[src/rtl/odom_seq_pkg.sv]
`default_nettype none
// ============================================================================
// Module   : odom_seq_pkg
// Purpose  : Shared constants and state encoding for the odometry sample
//            sequencer, calculator and system top.
// Revision : 1.0 - initial release
// ============================================================================
package odom_seq_pkg;

  // Default fixed-point format shared with the calculator and system top
  localparam int ODOM_N_WIDTH = 17;
  localparam int ODOM_Q_WIDTH = 8;

  // Sequencer state encoding
  localparam logic [2:0] ST_IDLE      = 3'd0;
  localparam logic [2:0] ST_WAIT_TICK = 3'd1;
  localparam logic [2:0] ST_SAMPLE    = 3'd2;
  localparam logic [2:0] ST_START     = 3'd3;
  localparam logic [2:0] ST_BUSY      = 3'd4;
  localparam logic [2:0] ST_PUBLISH   = 3'd5;

  typedef enum logic [2:0] {
    IDLE      = ST_IDLE,
    WAIT_TICK = ST_WAIT_TICK,
    SAMPLE    = ST_SAMPLE,
    START     = ST_START,
    BUSY      = ST_BUSY,
    PUBLISH   = ST_PUBLISH
  } seqStateT;

  // Increment that sticks at all-ones instead of wrapping
  function automatic logic [7:0] satInc8(input logic [7:0] value);
    return (value == 8'hFF) ? value : value + 8'd1;
  endfunction

endpackage
`default_nettype wire

[src/rtl/odom_tick_gen.sv]
`default_nettype none
// ============================================================================
// Module   : odom_tick_gen
// Purpose  : Free-running period counter; emits a 1-cycle tick on wrap.
//            Held at zero while disabled.
// Revision : 1.0 - initial release
// ============================================================================
module odom_tick_gen #(
  parameter int PERIOD_CYCLES = 500000,
  parameter int CNT_W         = 20
) (
  input  logic clk,
  input  logic rst_n,
  input  logic i_enable,
  output logic o_tick
);

  localparam logic [CNT_W-1:0] C_LAST = CNT_W'(PERIOD_CYCLES - 1);

  logic [CNT_W-1:0] r_count;
  logic             w_atLast;

  assign w_atLast = (r_count == C_LAST);
  assign o_tick   = i_enable && w_atLast;

  // Period counter: cleared while disabled, wraps at the last count
  always_ff @(posedge clk or negedge rst_n) begin
    if (!rst_n) begin
      r_count <= '0;
    end else if (!i_enable || w_atLast) begin
      r_count <= '0;
    end else begin
      r_count <= r_count + 1'b1;
    end
  end

endmodule
`default_nettype wire

[src/rtl/odom_sample_sequencer.sv]
`default_nettype none
// ============================================================================
// Module   : odom_sample_sequencer
// Purpose  : Periodic scheduler for the odometry calculator. Snapshots the
//            wheel speeds and heading each period, strobes one calculator
//            run, and publishes the resulting pose as one coherent set.
// Revision : 1.0 - initial release
// ============================================================================
module odom_sample_sequencer
  import odom_seq_pkg::*;
#(
  parameter int N_WIDTH        = ODOM_N_WIDTH,
  parameter int Q_WIDTH        = ODOM_Q_WIDTH,
  parameter int PERIOD_CYCLES  = 500000,
  parameter int TIMEOUT_CYCLES = 4096,
  parameter int CNT_W          = 20
) (
  input  logic               ODOM_SEQ_CLOCK_50,
  input  logic               ODOM_SEQ_Reset_InLow,
  input  logic               ODOM_SEQ_ENABLE_In,
  input  logic               ODOM_SEQ_SPDVALID_In,
  input  logic [N_WIDTH-1:0] ODOM_SEQ_W1_InBus,
  input  logic [N_WIDTH-1:0] ODOM_SEQ_W2_InBus,
  input  logic [N_WIDTH-1:0] ODOM_SEQ_W3_InBus,
  input  logic [N_WIDTH-1:0] ODOM_SEQ_W4_InBus,
  input  logic [N_WIDTH-1:0] ODOM_SEQ_THETA_InBus,
  input  logic               ODOM_SEQ_CALCDONE_In,
  input  logic [N_WIDTH-1:0] ODOM_SEQ_CALCX_InBus,
  input  logic [N_WIDTH-1:0] ODOM_SEQ_CALCY_InBus,
  input  logic [N_WIDTH-1:0] ODOM_SEQ_CALCTH_InBus,
  output logic [N_WIDTH-1:0] ODOM_SEQ_W1_OutBus,
  output logic [N_WIDTH-1:0] ODOM_SEQ_W2_OutBus,
  output logic [N_WIDTH-1:0] ODOM_SEQ_W3_OutBus,
  output logic [N_WIDTH-1:0] ODOM_SEQ_W4_OutBus,
  output logic [N_WIDTH-1:0] ODOM_SEQ_THETA_OutBus,
  output logic               ODOM_SEQ_SETBEGIN_OutLow,
  output logic [N_WIDTH-1:0] ODOM_SEQ_POSX_OutBus,
  output logic [N_WIDTH-1:0] ODOM_SEQ_POSY_OutBus,
  output logic [N_WIDTH-1:0] ODOM_SEQ_POSTH_OutBus,
  output logic               ODOM_SEQ_POSVALID_Out,
  output logic               ODOM_SEQ_TIMEOUT_Out,
  output logic [7:0]         ODOM_SEQ_OVERRUN_Out
);

  localparam int             TO_W      = (TIMEOUT_CYCLES > 2) ? $clog2(TIMEOUT_CYCLES) : 1;
  localparam logic [TO_W-1:0] C_TO_LAST = TO_W'(TIMEOUT_CYCLES - 1);

  // Reject parameter sets the counters or the fixed-point format cannot hold
  if (PERIOD_CYCLES < 8 || (64'd1 << CNT_W) < 64'(PERIOD_CYCLES) ||
      TIMEOUT_CYCLES < 2 || Q_WIDTH >= N_WIDTH) begin : g_badParams
    $error("odom_sample_sequencer: illegal parameter combination");
  end

  seqStateT        r_state;
  seqStateT        w_nextState;
  logic [TO_W-1:0] r_toCount;
  logic            w_toFire;
  logic            w_tick;
  logic            w_enter;
  logic            w_capture;
  logic            w_publish;

  odom_tick_gen #(
    .PERIOD_CYCLES(PERIOD_CYCLES),
    .CNT_W        (CNT_W)
  ) u_tickGen (
    .clk     (ODOM_SEQ_CLOCK_50),
    .rst_n   (ODOM_SEQ_Reset_InLow),
    .i_enable(ODOM_SEQ_ENABLE_In),
    .o_tick  (w_tick)
  );

  assign w_toFire  = (r_toCount == C_TO_LAST);
  // Counter restarts whenever SAMPLE or BUSY is freshly entered
  assign w_enter   = (w_nextState != r_state) &&
                     (w_nextState == SAMPLE || w_nextState == BUSY);
  assign w_capture = (r_state == SAMPLE) && (w_nextState == START);
  assign w_publish = (r_state == BUSY) && ODOM_SEQ_CALCDONE_In;

  // State register
  always_ff @(posedge ODOM_SEQ_CLOCK_50 or negedge ODOM_SEQ_Reset_InLow) begin
    if (!ODOM_SEQ_Reset_InLow) r_state <= IDLE;
    else                       r_state <= w_nextState;
  end

  // Next-state decode; BUSY ignores ENABLE so a started run always resolves
  always_comb begin
    w_nextState = r_state;
    case (r_state)
      IDLE:      if (ODOM_SEQ_ENABLE_In) w_nextState = WAIT_TICK;
      WAIT_TICK: if (!ODOM_SEQ_ENABLE_In) w_nextState = IDLE;
                 else if (w_tick)         w_nextState = SAMPLE;
      SAMPLE:    if (!ODOM_SEQ_ENABLE_In)       w_nextState = IDLE;
                 else if (ODOM_SEQ_SPDVALID_In) w_nextState = START;
                 else if (w_toFire)             w_nextState = WAIT_TICK;
      START:     if (!ODOM_SEQ_ENABLE_In) w_nextState = IDLE;
                 else                     w_nextState = BUSY;
      BUSY:      if (ODOM_SEQ_CALCDONE_In) w_nextState = PUBLISH;
                 else if (w_toFire)        w_nextState = WAIT_TICK;
      PUBLISH:   w_nextState = ODOM_SEQ_ENABLE_In ? WAIT_TICK : IDLE;
      default:   w_nextState = IDLE;
    endcase
  end

  // Wait-state timeout counter, only advancing inside SAMPLE and BUSY
  always_ff @(posedge ODOM_SEQ_CLOCK_50 or negedge ODOM_SEQ_Reset_InLow) begin
    if (!ODOM_SEQ_Reset_InLow) begin
      r_toCount <= '0;
    end else if (w_enter) begin
      r_toCount <= '0;
    end else if (r_state == SAMPLE || r_state == BUSY) begin
      r_toCount <= r_toCount + 1'b1;
    end
  end

  // Input snapshot, held for the calculator until the next successful sample
  always_ff @(posedge ODOM_SEQ_CLOCK_50 or negedge ODOM_SEQ_Reset_InLow) begin
    if (!ODOM_SEQ_Reset_InLow) begin
      ODOM_SEQ_W1_OutBus    <= '0;
      ODOM_SEQ_W2_OutBus    <= '0;
      ODOM_SEQ_W3_OutBus    <= '0;
      ODOM_SEQ_W4_OutBus    <= '0;
      ODOM_SEQ_THETA_OutBus <= '0;
    end else if (w_capture) begin
      ODOM_SEQ_W1_OutBus    <= ODOM_SEQ_W1_InBus;
      ODOM_SEQ_W2_OutBus    <= ODOM_SEQ_W2_InBus;
      ODOM_SEQ_W3_OutBus    <= ODOM_SEQ_W3_InBus;
      ODOM_SEQ_W4_OutBus    <= ODOM_SEQ_W4_InBus;
      ODOM_SEQ_THETA_OutBus <= ODOM_SEQ_THETA_InBus;
    end
  end

  // Start strobe, pose publish, sticky timeout flag and overrun counter
  always_ff @(posedge ODOM_SEQ_CLOCK_50 or negedge ODOM_SEQ_Reset_InLow) begin
    if (!ODOM_SEQ_Reset_InLow) begin
      ODOM_SEQ_SETBEGIN_OutLow <= 1'b1;
      ODOM_SEQ_POSX_OutBus     <= '0;
      ODOM_SEQ_POSY_OutBus     <= '0;
      ODOM_SEQ_POSTH_OutBus    <= '0;
      ODOM_SEQ_POSVALID_Out    <= 1'b0;
      ODOM_SEQ_TIMEOUT_Out     <= 1'b0;
      ODOM_SEQ_OVERRUN_Out     <= 8'd0;
    end else begin
      ODOM_SEQ_SETBEGIN_OutLow <= (w_nextState != START);
      ODOM_SEQ_POSVALID_Out    <= w_publish;
      if (w_publish) begin
        ODOM_SEQ_POSX_OutBus  <= ODOM_SEQ_CALCX_InBus;
        ODOM_SEQ_POSY_OutBus  <= ODOM_SEQ_CALCY_InBus;
        ODOM_SEQ_POSTH_OutBus <= ODOM_SEQ_CALCTH_InBus;
      end
      if (r_state == BUSY && !ODOM_SEQ_CALCDONE_In && w_toFire) begin
        ODOM_SEQ_TIMEOUT_Out <= 1'b1;
      end
      if (w_tick && r_state != WAIT_TICK) begin
        ODOM_SEQ_OVERRUN_Out <= satInc8(ODOM_SEQ_OVERRUN_Out);
      end
    end
  end

endmodule
`default_nettype wire
[config.mk]
export PLATFORM = ihp-sg13g2
export DESIGN_NAME = odom_sample_sequencer
export DESIGN_NICKNAME = d
export VERILOG_FILES = /design/src/rtl/odom_seq_pkg.sv /design/src/rtl/odom_tick_gen.sv /design/src/rtl/odom_sample_sequencer.sv
export SDC_FILE = /design/constraint.sdc
export NUM_CORES = 1
export LEC_CHECK = 0
export BUFFER_PORTS_ARGS = -buffer_cell sg13g2_buf_1
export CAP_MARGIN = 20
export CORE_ASPECT_RATIO = 0.75
export CORE_MARGIN = 24
export CORE_UTILIZATION = 54
export DETAILED_ROUTE_END_ITERATION = 10
export GPL_TIMING_DRIVEN = 0
export PLACE_DENSITY = 0.85
export SYNTH_ARGS = -nofsm -noshare
export SYNTH_HDL_FRONTEND = slang
export SYNTH_SLANG_ARGS = --single-unit
[constraint.sdc]
create_clock -name ODOM_SEQ_CLOCK_50 -period 3.3 [get_ports ODOM_SEQ_CLOCK_50]
set_clock_uncertainty 0.1 [all_clocks]
set_input_delay 0.495 -clock ODOM_SEQ_CLOCK_50 [delete_from_list [all_inputs] [get_ports ODOM_SEQ_CLOCK_50]]
set_output_delay 0.495 -clock ODOM_SEQ_CLOCK_50 [all_outputs]
set_load 0.02 [all_outputs]
[ihp-sg13g2_excerpts/config.mk]
# From ihp-sg13g2/config.mk (excerpt)
# The design's config.mk overrides what is set with ?=.
export DONT_USE_CELLS += \
sg13g2_lgcp_1 \
sg13g2_sighold \
sg13g2_slgcp_1 \
sg13g2_dfrbp_2
export IO_PLACER_V ?= Metal2
export IO_PLACER_H ?= Metal3
export CORE_MARGIN ?= 17.5
export PLACE_DENSITY ?= 0.65
export MIN_ROUTING_LAYER    ?= Metal2
export MAX_ROUTING_LAYER    ?= Metal5
[ihp-sg13g2_excerpts/tech.lef]
# From ihp-sg13g2/lef/sg13g2_tech.lef (excerpt)
LAYER Metal2
  TYPE ROUTING ;
  DIRECTION VERTICAL ;
  PITCH 0.48 ;
  WIDTH 0.20 ;
END Metal2
LAYER Metal3
  TYPE ROUTING ;
  DIRECTION HORIZONTAL ;
  PITCH 0.42 ;
  WIDTH 0.20 ;
END Metal3
LAYER Metal4
  TYPE ROUTING ;
  DIRECTION VERTICAL ;
  PITCH 0.48 ;
  WIDTH 0.20 ;
END Metal4
LAYER Metal5
  TYPE ROUTING ;
  DIRECTION HORIZONTAL ;
  PITCH 0.42 ;
  WIDTH 0.20 ;
END Metal5
# From ihp-sg13g2/lef/sg13g2_stdcell.lef (excerpt)
SITE CoreSite
  CLASS CORE ;
  SIZE 0.48 BY 3.78 ;
END CoreSite
[ihp-sg13g2_excerpts/setRC.tcl]
# From ihp-sg13g2/setRC.tcl (excerpt)
# Resistance in kohm and capacitance in pF, per um of wire. Final timing uses extracted values instead.
set_layer_rc -layer Metal2 -resistance 2.53519E-03 -capacitance 1.69121E-04
set_layer_rc -layer Metal3 -resistance 1.54329E-03 -capacitance 1.82832E-04
set_layer_rc -layer Metal4 -resistance 6.31424E-04 -capacitance 1.66454E-04
set_layer_rc -layer Metal5 -resistance 6.84051E-04 -capacitance 8.57431E-05
set_wire_rc -signal -resistance 2.07259E-03 -capacitance 1.73072E-04
set_wire_rc -clock -resistance 2.48603E-03 -capacitance 1.44812E-04
[ihp-sg13g2_excerpts/cells.lib]
/* Parts of the Liberty data used for synthesis and timing (excerpt, values as in the source). It
   holds, for a selection of cell families, the type with the most instances after synthesis of the
   first run. Some cells of the worst setup path after synthesis of the first run are included. Some
   of that path's arcs have their delay table, with only the index points near the path's slews and
   loads. Of an arc's conditions, only those that set its delay on the path are kept. Further tables
   are examples, with their first few index points only. Everything else is left out. */
/* ihp-sg13g2/lib/sg13g2_stdcell_typ_1p20V_25C.lib */
library (sg13g2_stdcell_typ_1p20V_25C) {
  delay_model : table_lookup;
  capacitive_load_unit (1,pf);
  leakage_power_unit : "1pW";
  time_unit : "1ns";
  voltage_unit : "1V";
  input_threshold_pct_fall : 50;
  input_threshold_pct_rise : 50;
  nom_temperature : 25;
  nom_voltage : 1.2;
  output_threshold_pct_fall : 50;
  output_threshold_pct_rise : 50;
  slew_lower_threshold_pct_fall : 20;
  slew_lower_threshold_pct_rise : 20;
  slew_upper_threshold_pct_fall : 80;
  slew_upper_threshold_pct_rise : 80;
  operating_conditions (sg13g2_stdcell_typ_1p20V_25C) {
    process : 1;
    temperature : 25;
    voltage : 1.2;
  }
  lu_table_template (TIMING_DELAY_7x7ds1) {
    variable_1 : input_net_transition;
    variable_2 : total_output_net_capacitance;
  }
  power_lut_template (passive_POWER_7x1ds1) {
    variable_1 : input_transition_time;
  }
  cell (sg13g2_and2_1) {
    area : 9.072;
    pin (X) {
      direction : "output";
      function : "(A*B)";
      timing () {
        related_pin : "B";
        timing_sense : positive_unate;
        timing_type : combinational;
        cell_rise (TIMING_DELAY_7x7ds1) {
          index_1 ("0.0186, 0.0966");
          index_2 ("0.001, 0.0234");
          values ( \
            "0.0708644, 0.139707", \
            "0.101782, 0.171414" \
          );
        }
      }
    }
    pin (A) {
      direction : "input";
      capacitance : 0.00254256;
      rise_capacitance : 0.00254437;
      fall_capacitance : 0.00254074;
    }
    pin (B) {
      direction : "input";
      capacitance : 0.00253612;
      rise_capacitance : 0.0025895;
      fall_capacitance : 0.00248274;
    }
  }
  cell (sg13g2_and3_1) {
    area : 12.7008;
    pin (X) {
      direction : "output";
      function : "(A*B*C)";
      timing () {
        related_pin : "C";
        timing_sense : positive_unate;
        timing_type : combinational;
        cell_rise (TIMING_DELAY_7x7ds1) {
          index_1 ("0.0966, 0.174, 0.3294");
          index_2 ("0.001, 0.0234");
          values ( \
            "0.132, 0.208011", \
            "0.152779, 0.230248", \
            "0.18448, 0.264937" \
          );
        }
      }
    }
    pin (A) {
      direction : "input";
      capacitance : 0.00253572;
      rise_capacitance : 0.0025286;
      fall_capacitance : 0.00254283;
    }
    pin (B) {
      direction : "input";
      capacitance : 0.00251441;
      rise_capacitance : 0.00255653;
      fall_capacitance : 0.00247229;
    }
    pin (C) {
      direction : "input";
      capacitance : 0.00252248;
      rise_capacitance : 0.00257661;
      fall_capacitance : 0.00246835;
    }
  }
  cell (sg13g2_buf_2) {
    area : 9.072;
    pin (X) {
      direction : "output";
      function : "A";
      timing () {
        related_pin : "A";
        timing_sense : positive_unate;
        timing_type : combinational;
        cell_rise (TIMING_DELAY_7x7ds1) {
          index_1 ("0.0186, 0.0966");
          index_2 ("0.001, 0.0468, 0.078");
          values ( \
            "0.0560683, 0.126202, 0.169967", \
            "0.0935084, 0.164723, 0.20844" \
          );
        }
      }
    }
    pin (A) {
      direction : "input";
      capacitance : 0.00261926;
      rise_capacitance : 0.002663;
      fall_capacitance : 0.00257552;
    }
  }
  cell (sg13g2_buf_4) {
    area : 14.5152;
    pin (X) {
      direction : "output";
      function : "A";
      timing () {
        related_pin : "A";
        timing_sense : positive_unate;
        timing_type : combinational;
        cell_rise (TIMING_DELAY_7x7ds1) {
          index_1 ("0.0186, 0.0966, 0.174");
          index_2 ("0.001, 0.0936");
          values ( \
            "0.0708627, 0.146472", \
            "0.112562, 0.189354", \
            "0.142069, 0.221334" \
          );
        }
      }
    }
    pin (A) {
      direction : "input";
      capacitance : 0.00370215;
      rise_capacitance : 0.0038592;
      fall_capacitance : 0.00354511;
    }
  }
  cell (sg13g2_dfrbpq_1) {
    area : 48.9888;
    cell_leakage_power : 510.516;
    pin (Q) {
      direction : "output";
      function : "IQ";
    }
    pin (CLK) {
      direction : "input";
      capacitance : 0.00276968;
      rise_capacitance : 0.00296935;
      fall_capacitance : 0.00253673;
      internal_power () {
        rise_power (passive_POWER_7x1ds1) {
          index_1 ("0.0186, 0.0966, 0.174");
          values ( \
            "0.0110468, 0.0106605, 0.0106869" \
          );
        }
      }
    }
    pin (D) {
      direction : "input";
      capacitance : 0.00141962;
      rise_capacitance : 0.00140953;
      fall_capacitance : 0.00142972;
    }
    pin (RESET_B) {
      direction : "input";
      capacitance : 0.00508666;
      rise_capacitance : 0.00509659;
      fall_capacitance : 0.00507838;
    }
    ff (IQ,IQN) {
      clear : "RESET_B'";
      clocked_on : "CLK";
      next_state : "D";
    }
  }
  cell (sg13g2_mux2_1) {
    area : 18.144;
    cell_leakage_power : 246.339;
    pin (X) {
      direction : "output";
      function : "(!S*A0)+(S*A1)";
      timing () {
        related_pin : "S";
        timing_sense : negative_unate;
        timing_type : combinational;
        when : "(A0 * !A1)";
        cell_fall (TIMING_DELAY_7x7ds1) {
          index_1 ("0.0186, 0.0966, 0.174");
          index_2 ("0.001, 0.0234");
          values ( \
            "0.138607, 0.204684", \
            "0.171992, 0.237997", \
            "0.193266, 0.259153" \
          );
        }
      }
    }
    pin (A0) {
      direction : "input";
      capacitance : 0.00278055;
      rise_capacitance : 0.00282301;
      fall_capacitance : 0.00273808;
    }
    pin (A1) {
      direction : "input";
      capacitance : 0.00288461;
      rise_capacitance : 0.0029269;
      fall_capacitance : 0.00284232;
    }
    pin (S) {
      direction : "input";
      capacitance : 0.00505031;
      rise_capacitance : 0.00509659;
      fall_capacitance : 0.00500403;
    }
  }
  cell (sg13g2_nor2_1) {
    area : 7.2576;
    cell_leakage_power : 82.9235;
    pin (Y) {
      direction : "output";
      function : "!(A+B)";
    }
    pin (A) {
      direction : "input";
      capacitance : 0.00304068;
      rise_capacitance : 0.00301218;
      fall_capacitance : 0.00306918;
    }
    pin (B) {
      direction : "input";
      capacitance : 0.00291906;
      rise_capacitance : 0.00299277;
      fall_capacitance : 0.00284534;
    }
  }
  cell (sg13g2_nor2b_1) {
    area : 9.072;
    pin (Y) {
      direction : "output";
      function : "!(A+!B_N)";
      timing () {
        related_pin : "B_N";
        timing_sense : positive_unate;
        timing_type : combinational;
        cell_rise (TIMING_DELAY_7x7ds1) {
          index_1 ("0.0186, 0.0966");
          index_2 ("0.001, 0.0234");
          values ( \
            "0.0718906, 0.203199", \
            "0.105429, 0.236985" \
          );
        }
      }
    }
    pin (A) {
      direction : "input";
      capacitance : 0.00292348;
      rise_capacitance : 0.00299738;
      fall_capacitance : 0.00284958;
    }
    pin (B_N) {
      direction : "input";
      capacitance : 0.00226593;
      rise_capacitance : 0.00229613;
      fall_capacitance : 0.00223574;
    }
  }
  cell (sg13g2_xnor2_1) {
    area : 14.5152;
    cell_leakage_power : 194.767;
    pin (Y) {
      direction : "output";
      function : "!(A^B)";
    }
    pin (A) {
      direction : "input";
      capacitance : 0.00562179;
      rise_capacitance : 0.00565498;
      fall_capacitance : 0.0055886;
    }
    pin (B) {
      direction : "input";
      capacitance : 0.00508831;
      rise_capacitance : 0.00510961;
      fall_capacitance : 0.00506701;
    }
  }
}
== After elaboration in Yosys (flattened, before gate mapping) ==
Cells that the tools add are included.

* Bits in registers: 182
* Input bits: 141
* Output and inout bits: 147
* Word-level logic and storage cells: 61

* Add/sub/neg operators: 3
* Eq/ne operators: 14
* Muxes and demuxes: 13
* Bitwise logic cells: 1
* Reductions and logical operators: 15

{| class="wikitable"
|+ Operator list
! operator !! count
|-
| 12-bit 2-to-1 mux || 2
|-
| 3-bit 2-to-1 mux || 8
|-
| 20-bit by 1-bit adder with 20-bit output (second input constant) || 1
|-
| 20-bit by 19-bit equality test with 1-bit output (second input constant) || 1
|-
| 20-bit 2-to-1 mux || 1
|-
| 3-bit one-hot mux with 6 select lines || 1
|-
| 12-bit by 1-bit adder with 12-bit output (second input constant) || 1
|-
| 12-bit equality test (second input constant) || 1
|-
| 3-bit by 2-bit equality test with 1-bit output (second input constant) || 4
|-
| 3-bit equality test (second input constant) || 3
|-
| 8-bit by 1-bit adder with 8-bit output (second input constant) || 1
|-
| 8-bit equality test (second input constant) || 1
|-
| 1-bit logical AND || 7
|-
| 3-bit by 1-bit equality test with 1-bit output (second input constant) || 1
|-
| 3-bit zero test || 1
|-
| 1-bit logical OR || 3
|-
| 3-bit by 1-bit inequality test with 1-bit output (second input constant) || 1
|-
| 3-bit by 2-bit inequality test with 1-bit output (second input constant) || 1
|-
| 3-bit inequality test || 1
|-
| 1-bit zero test || 2
|-
| 2-bit AND reduction || 1
|-
| 2-bit nonzero test || 1
|-
| 1-bit 2-to-1 mux || 1
|-
| 1-bit NOT || 1
|}

== Logic depth before layout (Yosys ltp) ==
Gate-level depths: netlist of the first run.

* Word-level depth: 9
* Gate-level depth with buffers: 8
* Depth with buffers taken out: 5

== By module ==
From an unflattened synthesis of the first run, not the netlist that was laid out.

* Cells, all modules: 544
* Area, all modules: 14039.8 µm²

{| class="wikitable"
|+ By module, submodules not included
! module !! instances !! cells an instance !! area each (µm²) !! seq. area each (µm²)
|-
| odom_sample_sequencer || 1 || 436 || 12093.0 || 7936.2
|-
| odom_tick_gen || 1 || 108 || 1946.9 || 979.8
|}

== Worst setup path before layout of the first run ==
OpenSTA, ideal clock, no wires.

* Kind: input port to flip-flop
* From: input port ODOM_SEQ_ENABLE_In
* To: register ODOM_SEQ_THETA_OutBus[10]
* Setup time: 122 ps
* Arrival: 1359 ps
* Data required time: 3078 ps
* Setup slack: 1719 ps
* Stages: 7
* Buffers on the path: 3
* Cells stage by stage: nor2b_1 and3_1 and2_1 buf_2 buf_4 buf_4 mux2_1

* Longest elaborated chain between the ends: 6
* Elaborated cells on any way between the ends: 10
* Classes of those cells: 1 x eq/ne; 7 x mux; 2 x reduce/logical

{| class="wikitable"
|+ Ends and longest elaborated chain
! what !! line !! text
|-
| start: declaration || odom_sample_sequencer.sv:20 || <nowiki>input logic ODOM_SEQ_ENABLE_In,</nowiki>
|-
| 1-bit logical AND || odom_tick_gen.sv:24 || <nowiki>assign o_tick = i_enable && w_atLast;</nowiki>
|-
| 3-bit 2-to-1 mux || odom_sample_sequencer.sv:92 || <nowiki>else if (w_tick) w_nextState = SAMPLE;</nowiki>
|-
| 3-bit 2-to-1 mux || odom_sample_sequencer.sv:91 || <nowiki>WAIT_TICK: if (!ODOM_SEQ_ENABLE_In) w_nextState = IDLE;</nowiki>
|-
| 3-bit one-hot mux with 6 select lines * || odom_sample_sequencer.sv:89 || <nowiki>case (r_state)</nowiki>
|-
| 3-bit by 2-bit equality test with 1-bit output * || odom_sample_sequencer.sv:77 || <nowiki>assign w_capture = (r_state == SAMPLE) && (w_nextState == START);</nowiki>
|-
| 1-bit logical AND * || odom_sample_sequencer.sv:77 ||
|-
| end signal: assignment || odom_sample_sequencer.sv:129 || <nowiki>ODOM_SEQ_THETA_OutBus <= ODOM_SEQ_THETA_InBus;</nowiki>
|-
| end: declaration || odom_sample_sequencer.sv:35 || <nowiki>output logic [N_WIDTH-1:0] ODOM_SEQ_THETA_OutBus,</nowiki>
|}

Mark *: on every way between the ends. The rest lies on a longest branch, timed or not.
A chain may end at the register's enable or synchronous reset.

== Worst setup path after layout of the first run ==
* From: register r_state[0]
* To: register ODOM_SEQ_THETA_OutBus[3]

* Longest elaborated chain between the ends: 6
* Elaborated cells on any way between the ends: 16
* Classes of those cells: 6 x eq/ne; 8 x mux; 2 x reduce/logical

{| class="wikitable"
|+ Ends and longest elaborated chain
! what !! line !! text
|-
| start: declaration || odom_sample_sequencer.sv:54 || <nowiki>seqStateT r_state;</nowiki>
|-
| start signal: assignment || odom_sample_sequencer.sv:83 || <nowiki>else r_state <= w_nextState;</nowiki>
|-
| 3-bit 2-to-1 mux || odom_sample_sequencer.sv:95, odom_sample_sequencer.sv:99 ||
|-
| 3-bit 2-to-1 mux || odom_sample_sequencer.sv:94 || <nowiki>else if (ODOM_SEQ_SPDVALID_In) w_nextState = START;</nowiki>
|-
| 3-bit 2-to-1 mux || odom_sample_sequencer.sv:93 || <nowiki>SAMPLE: if (!ODOM_SEQ_ENABLE_In) w_nextState = IDLE;</nowiki>
|-
| 3-bit one-hot mux with 6 select lines || odom_sample_sequencer.sv:89 ||
|-
| 3-bit by 2-bit equality test with 1-bit output || odom_sample_sequencer.sv:77 ||
|-
| 1-bit logical AND * || odom_sample_sequencer.sv:77 ||
|}

Marked as above.

== Cells and area after synthesis of the first run, for the excerpt's cell types ==
{| class="wikitable"
|+ Instances and area
! cell type !! count !! total area (µm²)
|-
| dfrbpq_1 || 182 || 8916.0
|-
| mux2_1 || 138 || 2503.9
|-
| nor2_1 || 33 || 239.5
|-
| xnor2_1 || 18 || 261.3
|-
| buf_2 || 14 || 127.0
|-
| and2_1 || 11 || 99.8
|-
| nor2b_1 || 8 || 72.6
|-
| buf_4 || 7 || 101.6
|-
| and3_1 || 2 || 25.4
|-
| other types (22) || 105 || 1132.1
|-
| all cells || 518 || 13479.1
|}

== Worst setup path after synthesis of the first run, arc by arc ==
OpenSTA, ideal clock, no wires.

* Kind: input port to flip-flop
* Input arrival: 0.4950 ns

{| class="wikitable"
|+ Arcs
! cell type !! pins !! edge in and out !! slew at the input (ns) !! load capacitance (pF) !! cell delay (ns) !! output arrival (ns)
|-
| nor2b_1 || B_N -> Y || rise -> rise || 0.0000 || 0.0119 || 0.1275 || 0.6225
|-
| and3_1 || C -> X || rise -> rise || 0.1155 || 0.0059 || 0.1538 || 0.7763
|-
| and2_1 || B -> X || rise -> rise || 0.0440 || 0.0027 || 0.0860 || 0.8623
|-
| buf_2 || A -> X || rise -> rise || 0.0257 || 0.0145 || 0.0802 || 0.9425
|-
| buf_4 || A -> X || rise -> rise || 0.0414 || 0.0460 || 0.1200 || 1.0625
|-
| buf_4 || A -> X || rise -> rise || 0.0624 || 0.0510 || 0.1355 || 1.1980
|-
| mux2_1 || S -> X || rise -> fall || 0.0676 || 0.0014 || 0.1608 || 1.3588
|}

* Arrival: 1.3588 ns
* Data required time: 3.0779 ns
* Setup slack: 1.7191 ns

==> results of run 1 <==
where the power goes:
group	internal, W	switching (W)
Combinational	0.0000388	0.0000600
Clock	0.00145	0.000691
Sequential	0.00297	0.00000214
synthesized netlist by cell type (all sizes together):
cell type	instances	area share (%)
a21o	3	0.28
a21oi	3	0.20
a221oi	1	0.11
a22oi	2	0.16
and2	11	0.74
and3	2	0.19
and4	3	0.34
buf	28	2.3
dfrbpq	182	66
inv	6	0.24
mux2	138	19
nand2	16	0.86
nand2b	3	0.20
nand3	15	1.0
nand4	12	0.97
nor2	33	1.8
nor2b	8	0.54
nor3	4	0.32
nor4	6	0.73
o21ai	5	0.34
or2	1	0.081
or3	1	0.11
or4	1	0.11
xnor2	18	1.9
xor2	16	1.7
per-stage QoR:
stage	power (W)	setup WS [ns]
after detailed placement	0.00309	0.972
after global placement	0.00311	-1.51
after floorplan	0.00301	1.72
after CTS	0.00522	1.25
final	0.00521	1.24
after global routing	0.00532	1.12
cells by family after synthesis:
family,synth area share (%)
xor gates and xnor gates,3.66
buffers and inverters,2.56
DFF,66.1
and+or+nand+nor,7.97
AOI/OAI and AO/OA,1.09
muxes,18.6
routing by layer:
metal	routed length [um]	track usage (%)
Metal2	16300	23.3
Metal3	15200	16.4
Metal4	611	0.0935
Metal5	0	0
layout by cell type (no fill, tap or decap), drive strengths merged, types with 3 or more instances in the layout:
cell type | netlist | layout
nor2b | 8 | 8
o21ai | 5 | 5
nand2b | 3 | 3
nor3 | 4 | 4
xor2 | 16 | 16
buf | 28 | 415
nor4 | 6 | 6
nand3 | 15 | 15
nand2 | 16 | 16
mux2 | 138 | 138
dfrbpq | 182 | 182
a21o | 3 | 3
a21oi | 3 | 3
nand4 | 12 | 12
and2 | 11 | 11
xnor2 | 18 | 18
and4 | 3 | 3
inv | 6 | 16
nor2 | 33 | 33
critical path, cell delays in order (launching register included):
cell	delay (ns)
dfrbpq_1	0.16
buf_1	0.08
buf_1	0.17
inv_1	0.11
and3_1	0.15
and2_1	0.10
buf_2	0.12
buf_4	0.12
buf_1	0.20
buf_4	0.17
buf_1	0.23
mux2_1	0.22
path summary, 6_finish.rpt:
| check | slack, ns | startpoint | end | depth (start not counted) |
|---|---|---|---|---|
| max | 1.24 | r_state[0] | ODOM_SEQ_THETA_OutBus[3] | 11 |
| min | 0.19 | ODOM_SEQ_TIMEOUT_Out | ODOM_SEQ_TIMEOUT_Out | 1 |
| max reg2reg | 1.24 | r_state[0] | ODOM_SEQ_THETA_OutBus[3] | 11 |
| min reg2reg | 0.19 | ODOM_SEQ_TIMEOUT_Out | ODOM_SEQ_TIMEOUT_Out | 1 |
| max in group asynchronous | 1.92 | ODOM_SEQ_Reset_InLow | ODOM_SEQ_W4_OutBus[0] | 5 |
| min in group asynchronous | 0.60 | ODOM_SEQ_Reset_InLow | ODOM_SEQ_W1_OutBus[13] | 3 |
flip-flops by register name, summed over array words and instances, names as in the netlist, 3 cells and up:
signal / flops
ODOM_SEQ_OVERRUN_Out: 8
ODOM_SEQ_POSTH_OutBus: 17
ODOM_SEQ_POSX_OutBus: 17
ODOM_SEQ_POSY_OutBus: 17
ODOM_SEQ_THETA_OutBus: 17
ODOM_SEQ_W1_OutBus: 17
ODOM_SEQ_W2_OutBus: 17
ODOM_SEQ_W3_OutBus: 17
ODOM_SEQ_W4_OutBus: 17
r_state: 3
r_toCount: 12
u_tickGen.r_count: 20
area by class of cell:
class                           instances  area, um2
Timing Repair Buffer                  338       2450
Clock buffer                           49       1500
Sequential cell                       182       8920
Buffer                                 28        312
Clock inverter                         10       54.4
Fill cell                             952       6640
Multi-Input combinational cell        302       4220
Inverter                                6       32.7
==> flow_summary.yaml, run 1 <==
status:
  status: "finished with violations"
  violations: "fanout limit"
cells_and_area:
  nets: 1048
  postLayoutCellArea_um2: 17500
  fin_util_pct: 72.5
  stdcell_count: 915
  antenna_cells: 0
  drive_gt1_share_pct: 8.63
  syn_to_final_growth_pct: 29.8
clocking:
  cts.path.max_buffers: 3
  htreeDepth: 5
  clock_sinks: 182
  cts_hold_buf: 0
  clkTransAtPathRegs_ns: 0.03
  root_buffer: "buf_8"
  cts_tree: "done"
  clock_latency_ns: 0.37
  cts_buffers: 49
  cts_setup_buffers: 0
  cts_resized: 0
power:
  p_leak_nw: 555
  p_per_area_nw_per_um2: 298
  irDropWorstVdd_uv: 4130
synth:
  synth.distinct_cells: 31
  synth_warnings: 1
  ys_ff_latch: 182
  synth_fp_nets: 659
  yosysSeqAreaShare_pct: 66.1
  avgSynthCellArea_um2: 26.0
  syn-instance-count: 518
  syn_area_um2: 13500
timing:
  hold_viol_final: 0
  fmaxAchievable_mhz: 486
  slew_viol_final: 0
  setup_tns_ns: 0
  drv_fanout: 1
  holdWs_ns: 0.191
  period_needed_ns: 2.06
  tightest_slew_ns: 0.315
  finalSetupViolations: 0
  finalCritPeriodShare_pct: 62.3
  maxSlewHeadroom_pct: 87.4
  rsz0062_at_grt: "false"
grt:
  grt_usage_pct: 9.74
  grt_overflow_total: 0
  grt_max_degree: 17
  grt_pass1_vias: 5865
  grt_pass1_wl_mm: 46.4
  grt_antenna_before_repair: 0
die:
  num_tap_cells: 0
  core_um2: 24100
  io-pin-count: 288
  die_x_um: 230
  die_h_um: 185
  initial_core_util_pct: 55.9
  design.die.area_um2: 42600
  std_cell_rows: 35
drt:
  wl_per_cell_um: 35.0
  vias_per_cell: 5.89
  vias: 5387
  firstDrtPassIters: 6
  route.detailed.drc: 0
  antenna_left: 0
  routed_wl_mm: 32.1
  drtIter0Drc: 283
setup_path:
  cp.required_ns: 3.44
  cp-start-kind: "flop"
  crit_path_max_fanout: 8
  cp_data_arrival_time_ns: 2.20
  worst_setup_path_end_kind: "flop"
  path_class: "reg2reg"
place:
  globalplace.congestion: 0.616
  hpwlAfterDp_mm: 26.1
  numPortBuffers: 287
  placed_area_um2: 15900
  placed_cells: 856
job:
  cap_violations: 0
hold_path:
  hold_path.class: "reg2reg"
No activity file was read; power rests on OpenSTA's default activity.
==> run 2, diff against run 1 <==
--- a/config.mk
+++ b/config.mk
@@ -5,14 +5,15 @@
 export SDC_FILE = /design/constraint.sdc
 export NUM_CORES = 1
 export LEC_CHECK = 0
+export ABC_AREA = 1
 export BUFFER_PORTS_ARGS = -buffer_cell sg13g2_buf_1
 export CAP_MARGIN = 20
 export CORE_ASPECT_RATIO = 0.75
 export CORE_MARGIN = 24
-export CORE_UTILIZATION = 54
+export CORE_UTILIZATION = 50
 export DETAILED_ROUTE_END_ITERATION = 10
 export GPL_TIMING_DRIVEN = 0
-export PLACE_DENSITY = 0.85
+export PLACE_DENSITY = 0.8
 export SYNTH_ARGS = -nofsm -noshare
 export SYNTH_HDL_FRONTEND = slang
 export SYNTH_SLANG_ARGS = --single-unit
==> constraint.sdc (replaced) <==
create_clock -name ODOM_SEQ_CLOCK_50 -period 2.15 [get_ports ODOM_SEQ_CLOCK_50]
set_clock_uncertainty 0.1 [all_clocks]
set_input_delay 0.3225 -clock ODOM_SEQ_CLOCK_50 [delete_from_list [all_inputs] [get_ports ODOM_SEQ_CLOCK_50]]
set_output_delay 0.3225 -clock ODOM_SEQ_CLOCK_50 [all_outputs]
set_load 0.02 [all_outputs]
==> run 2 against run 1 <==
Global-route usage down 0.79 points. The run still ends with fanout limit unresolved. Hold slack got worse by 0.15 ns. Critical path type unchanged. Highest routed layer is now Metal5. Die area rose by 3.9%.
==> flow_summary.yaml, run 2 <==
synth:
  synth.area.top_cells: "dfrbpq_1 (68%), mux2_1 (19%), nor2_1 (2.8%), nor3_1 (2.2%), inv_1 (1.4%)"
  avgSynthCellArea_um2: 24.8
  ys_ff_latch: 182
  synthFlopType: "dfrbpq_1"
  synth_warnings: 1
  synth_most_common_cell: "dfrbpq_1"
  synth_top_area_share_pct: 68.0
  syn-instance-count: 530
  syn_area_um2: 13100
  synth_commonest_cells: "dfrbpq_1 (182), mux2_1 (136), nor2_1 (50), inv_1 (34), nor3_1 (32)"
  synth_top_cell_by_area: "dfrbpq_1"
  yosysSeqAreaShare_pct: 68.0
  synth_fp_nets: 671
  synth.distinct_cells: 24
cells_and_area:
  fin_util_pct: 68.5
  nFillCells: 1093
  nets: 1075
  largest_reg_flops: 20
  stdcell_count: 942
  antenna_cells: 0
  regArea_um2: 8920
  final_cell_mix: "buf_1 (352), dfrbpq_1 (182), mux2_1 (136)"
  multi_input_area_um2: 3890
  drive_gt1_share_pct: 6.37
  mostFrequentLayoutCell: "buf_1"
  syn_to_final_growth_pct: 32.7
  top_register: "u_tickGen.r_count"
clocking:
  cts_tree: "done"
  cts_buffers: 49
  root_buffer: "buf_8"
  clkTransAtPathRegs_ns: 0.03
  clock_latency_ns: 0.37
  clock_sinks: 182
  htreeDepth: 5
  cts.path.max_buffers: 3
timing:
  tightest_slew_ns: 0.306
  maxSlewHeadroom_pct: 87.8
  drv_fanout: 1
  period_needed_ns: 1.96
  rsz0062_at_grt: "false"
  finalCritPeriodShare_pct: 91.2
  holdWs_ns: 0.0365
  finalSetupViolations: 0
  fmaxAchievable_mhz: 510
  setup_tns_ns: 0
  slew_viol_final: 0
  hold_viol_final: 0
  fin_ws_ns: 0.189
setup_path:
  worst_setup_path_end_kind: "flop"
  cp.required_ns: 2.30
  cp-start-kind: "flop"
  critPathSlowestCell: "nand4_1"
  worst-path-buf-inv: 1
  cp_data_arrival_time_ns: 2.11
  crit_path_max_fanout: 5
  path_class: "reg2reg"
  crit_top_cell: "nor3_2"
  cp_top_family: "simple AND/OR/NAND/NOR gates"
  reg2reg_slack_ns: 0.19
  cp_cell_sequence: "nand2_2, nor3_2, nand4_1, nor3_2, nand3_1, nor3_2, nand3_1, buf_4, nor3_2, nand2_2, nand2b_2, nor2b_2"
  rr_worst_depth: 12
  reg2reg_from: "u_tickGen.r_count[0]"
  critPathMaxStageDelay_ns: 0.23
  rr_endpoint: "u_tickGen.r_count[19]"
die:
  die_h_um: 188
  io-pin-count: 288
  initial_core_util_pct: 51.6
  core_um2: 25400
  std_cell_rows: 36
  design.die.area_um2: 44300
  num_tap_cells: 0
  die_x_um: 235
grt:
  grt_usage_pct: 8.95
  grt_overflow_total: 0
  grt_pass1_wl_mm: 44.1
  grt_pass1_vias: 5618
  grt_max_degree: 17
  grt_antenna_before_repair: 0
status:
  violations: "fanout limit"
  status: "finished with violations"
power:
  power.internal_w: 0.00692
  comb_power_share_pct: 2.9
  p_leak_nw: 640
  switching_share_pct: 14.8
  p_per_area_nw_per_um2: 467
  pwr-share-clk_pct: 40.2
  irDropWorstVdd_uv: 5290
  power.switching_w: 0.00120
  p_seq_share_pct: 56.8
hold_path:
  min_to: "ODOM_SEQ_W3_OutBus[0]"
  worstHoldStart: "ODOM_SEQ_W3_InBus[0]"
  hold_path.class: "in2reg"
  hold_depth: 2
drt:
  vias: 5363
  drtIter0Drc: 240
  firstDrtPassIters: 4
  route.detailed.drc: 0
  vias_per_cell: 5.69
  wl_per_cell_um: 33.3
  routed_wl_mm: 31.4
  antenna_left: 0
job:
  cap_violations: 0
place:
  dpl_worst_slack_ns: 0.0145
  numPortBuffers: 287
  globalplace.congestion: 0.640
  hpwlAfterDp_mm: 25.0
  placed_cells: 865
==> run 2: routing by layer <==
| layer | track usage [%] | up-vias | wire [um] |
|---|---|---|---|
| Metal1 | - | 2768 | - |
| Metal2 | 21.2 | 2526 | 16400 |
| Metal3 | 15.2 | 67 | 14600 |
| Metal4 | 0 | 2 | 330 |
| Metal5 | 0 | - | 5 |
==> run 2: cell families (layout without fill, tap and decap cells) <==
logic type,after synthesis,after routing,synth area share [%]
muxes,136,136,18.8
buffers and inverters,52,464,2.41
DFF,182,182,68.0
and+or+nand+nor,145,145,9.47
AOI/OAI and AO/OA,8,8,0.581
xor gates and xnor gates,7,7,0.774
==> run 2: layout make-up <==
| class | instances | area share (%) |
|---|---|---|
| buffer | 18 | 0.751 |
| clock buffer | 49 | 8.64 |
| sequential | 182 | 51.2 |
| inverter | 34 | 1.06 |
| timing repair buffer | 353 | 15.7 |
| clock inverter | 10 | 0.313 |
| multi-input combinational | 296 | 22.3 |
==> run 2: metrics by stage <==
| stage | power (W) | instance area, um2 |
|---|---|---|
| 5_1_grt | 0.00832 | 17400 |
| 6_report | 0.00812 | 17400 |
| 4_1_cts | 0.00813 | 17100 |
| 3_3_place_gp | 0.00490 | 15200 |
| 3_5_place_dp | 0.00487 | 15600 |
| 2_1_floorplan | 0.00471 | 13100 |
==> run 2: worst max path at each step <==
stage | depth (start not counted) | slack [ns] | start | end
floorplan | 11 | 0.48 | u_tickGen.r_count[0] | u_tickGen.r_count[19]
global placement | 1 | -2.73 | ODOM_SEQ_Reset_InLow | ODOM_SEQ_POSTH_OutBus[10]
detailed placement | 9 | 0.01 | ODOM_SEQ_ENABLE_In | ODOM_SEQ_W3_OutBus[9]
CTS | 10 | 0.14 | r_state[1] | ODOM_SEQ_W3_OutBus[11]
global route | 12 | 0.009 | u_tickGen.r_count[0] | u_tickGen.r_count[19]
finish | 12 | 0.19 | u_tickGen.r_count[0] | u_tickGen.r_count[19]
==> run 2: worst reg2reg max path, stage delays in order (launching register included) <==
cell      delay (ns)
dfrbpq_1        0.21
nand2_2         0.07
nor3_2          0.16
nand4_1         0.23
nor3_2          0.16
nand3_1         0.18
nor3_2          0.15
nand3_1         0.13
buf_4           0.11
nor3_2          0.14
nand2_2         0.08
nand2b_2        0.04
nor2b_2         0.09
==> run 2: what timing repair did <==
action / CTS / global route
hold buffers: 0 / 17
hold endpoints to repair: 0 / 17
resized for setup: 0 / 1
setup buffers: 0 / 1
endpoints found under the setup margin: 0 / 3
==> run 2: power by group through the flow <==
stage	Sequential [W]	Clock [W]	Combinational, W
finish	0.00461	0.00327	0.000239
global route	0.00462	0.00344	0.000260
CTS	0.00461	0.00330	0.000221
detailed placement	0.00465	0	0.000218
global placement	0.00470	0	0.000199
floorplan	0.00468	0	0.0000349
==> run 3, diff against run 2 <==
==> constraint.sdc (replaced) <==
create_clock -name ODOM_SEQ_CLOCK_50 -period 2.15 [get_ports ODOM_SEQ_CLOCK_50]
set_clock_uncertainty 0.1 [all_clocks]
set_input_delay 0 -clock ODOM_SEQ_CLOCK_50 [delete_from_list [all_inputs] [get_ports ODOM_SEQ_CLOCK_50]]
set_output_delay 0 -clock ODOM_SEQ_CLOCK_50 [all_outputs]
set_load 0.02 [all_outputs]
==> run 3 against run 2 <==
Largest power group unchanged. Sequential cell count unchanged. Power increased by 2.8%. Hold slack improved by 0.040 ns. Largest cell class unchanged. Highest routed layer unchanged. The flow still finishes with violations (fanout limit). Critical path type unchanged. Critical endpoint unchanged. Fmax decreased by 0.20%.
==> flow_summary.yaml, run 3 (synthesis results as in run 2) <==
grt:
  grt_overflow_total: 0
  grt_pass1_vias: 6498
  grt_antenna_before_repair: 0
  grt_pass1_wl_mm: 54.8
  grt_max_degree: 17
  grt_usage_pct: 11.2
timing:
  period_needed_ns: 1.96
  drv_fanout: 1
  fmaxAchievable_mhz: 509
  slew_viol_final: 0
  rsz0062_at_grt: "false"
  tightest_slew_ns: 0.298
  maxSlewHeadroom_pct: 88.1
  finalCritPeriodShare_pct: 91.4
  finalSetupViolations: 0
  hold_viol_final: 0
die:
  design.die.area_um2: 44300
  initial_core_util_pct: 51.6
  num_tap_cells: 0
  core_um2: 25400
  die_x_um: 235
  die_h_um: 188
  std_cell_rows: 36
  io-pin-count: 288
drt:
  route.detailed.drc: 0
  vias: 6181
  antenna_left: 0
  routed_wl_mm: 38.5
  drtIter0Drc: 384
  vias_per_cell: 5.80
  firstDrtPassIters: 4
  wl_per_cell_um: 36.1
setup_path:
  worst_setup_path_end_kind: "flop"
  cp_data_arrival_time_ns: 2.11
  crit_path_max_fanout: 5
  cp.required_ns: 2.30
  cp-start-kind: "flop"
  path_class: "reg2reg"
clocking:
  clkTransAtPathRegs_ns: 0.03
  cts_tree: "done"
  cts_buffers: 49
  clock_latency_ns: 0.37
  clock_sinks: 182
  root_buffer: "buf_8"
  htreeDepth: 5
  cts.path.max_buffers: 3
power:
  p_per_area_nw_per_um2: 430
  power_w: 0.00835
  p_leak_nw: 580
  irDropWorstVdd_uv: 4230
place:
  numPortBuffers: 287
  globalplace.congestion: 0.640
  hpwlAfterDp_mm: 25.0
cells_and_area:
  fin_util_pct: 76.4
  largest_reg_flops: 20
  syn_to_final_growth_pct: 48.0
  nets: 1198
  mostFrequentLayoutCell: "buf_1"
  top_register: "u_tickGen.r_count"
  drive_gt1_share_pct: 5.63
  antenna_cells: 0
  nFillCells: 846
  final_cell_mix: "buf_1 (352), dfrbpq_1 (182), dlygate4sd3_1 (140)"
job:
  cap_violations: 0
hold_path:
  hold_path.class: "in2reg"
status:
  violations: "fanout limit"
  status: "finished with violations"
## run 3: critical path, stage by stage (launching register included)
cell	delay, ns
dfrbpq_1	0.21
nand2_2	0.07
nor3_2	0.16
nand4_1	0.23
nor3_2	0.16
nand3_1	0.18
nor3_2	0.15
nand3_1	0.13
buf_4	0.11
nor3_2	0.14
nand2_2	0.08
nand2b_2	0.04
nor2b_2	0.09
## run 3: through the flow
| step | setup TNS, ns | setup slack [ns] | cells | hold slack [ns] | instance area [um2] |
|---|---|---|---|---|---|
| floorplan | 0 | 0.484 | 530 | -0.00299 | 13100 |
| global placement | -425.17 | -2.40 | 817 | 0.0873 | 15200 |
| detailed placement | 0 | 0.155 | 865 | 0.0896 | 15600 |
| CTS | 0 | 0.142 | 1064 | 0.0500 | 19400 |
| global route | 0 | 0.00923 | 1065 | 0.0342 | 19400 |
| finish | 0 | 0.186 | 1065 | 0.0763 | 19400 |
## run 3: what timing repair did
item | in CTS | in global routing
resized for setup | 0 | 1
setup buffers | 0 | 1
endpoints found under the hold margin | 151 | 0
endpoints found under the setup margin | 0 | 7
hold buffers | 140 | 0
## run 3: report_power, final
group,total (W),internal [W],switching (W)
combinational,0.000397,0.000221,0.000175
clock,0.00334,0.00222,0.00112
sequential,0.00462,0.00460,0.0000215
total,0.00835,0.00704,0.00132
## run 3: path summary, 6_finish.rpt
check	startpoint	endpoint	cells past startpoint	slack, ns
max reg2reg	u_tickGen.r_count[0]	u_tickGen.r_count[19]	12	0.19
min reg2reg	ODOM_SEQ_TIMEOUT_Out	ODOM_SEQ_TIMEOUT_Out	1	0.18
min in group asynchronous	ODOM_SEQ_Reset_InLow	u_tickGen.r_count[11]	4	0.38
min	ODOM_SEQ_W2_InBus[1]	ODOM_SEQ_W2_OutBus[1]	3	0.08
max	u_tickGen.r_count[0]	u_tickGen.r_count[19]	12	0.19
max in group asynchronous	ODOM_SEQ_Reset_InLow	ODOM_SEQ_W3_OutBus[4]	7	0.71
## run 3: layout make-up
| class | count | area [um2] | share of cell area (%) |
|---|---|---|---|
| timing repair buffer | 476 | 4730 | 24.4 |
| inverter | 34 | 185 | 0.953 |
| sequential | 182 | 8920 | 45.9 |
| clock inverter | 10 | 54.4 | 0.280 |
| multi-input combinational | 296 | 3890 | 20.0 |
| clock buffer | 49 | 1500 | 7.75 |
| buffer | 18 | 131 | 0.673 |
## run 3: layer usage
metal   track usage [%]  wire [um]  up-vias
Metal2             28.0      20600     2987
Metal1                -          -     3021
Metal3             17.3      16600      171
Metal4            0.732       1380        2
Metal5                0          9        -
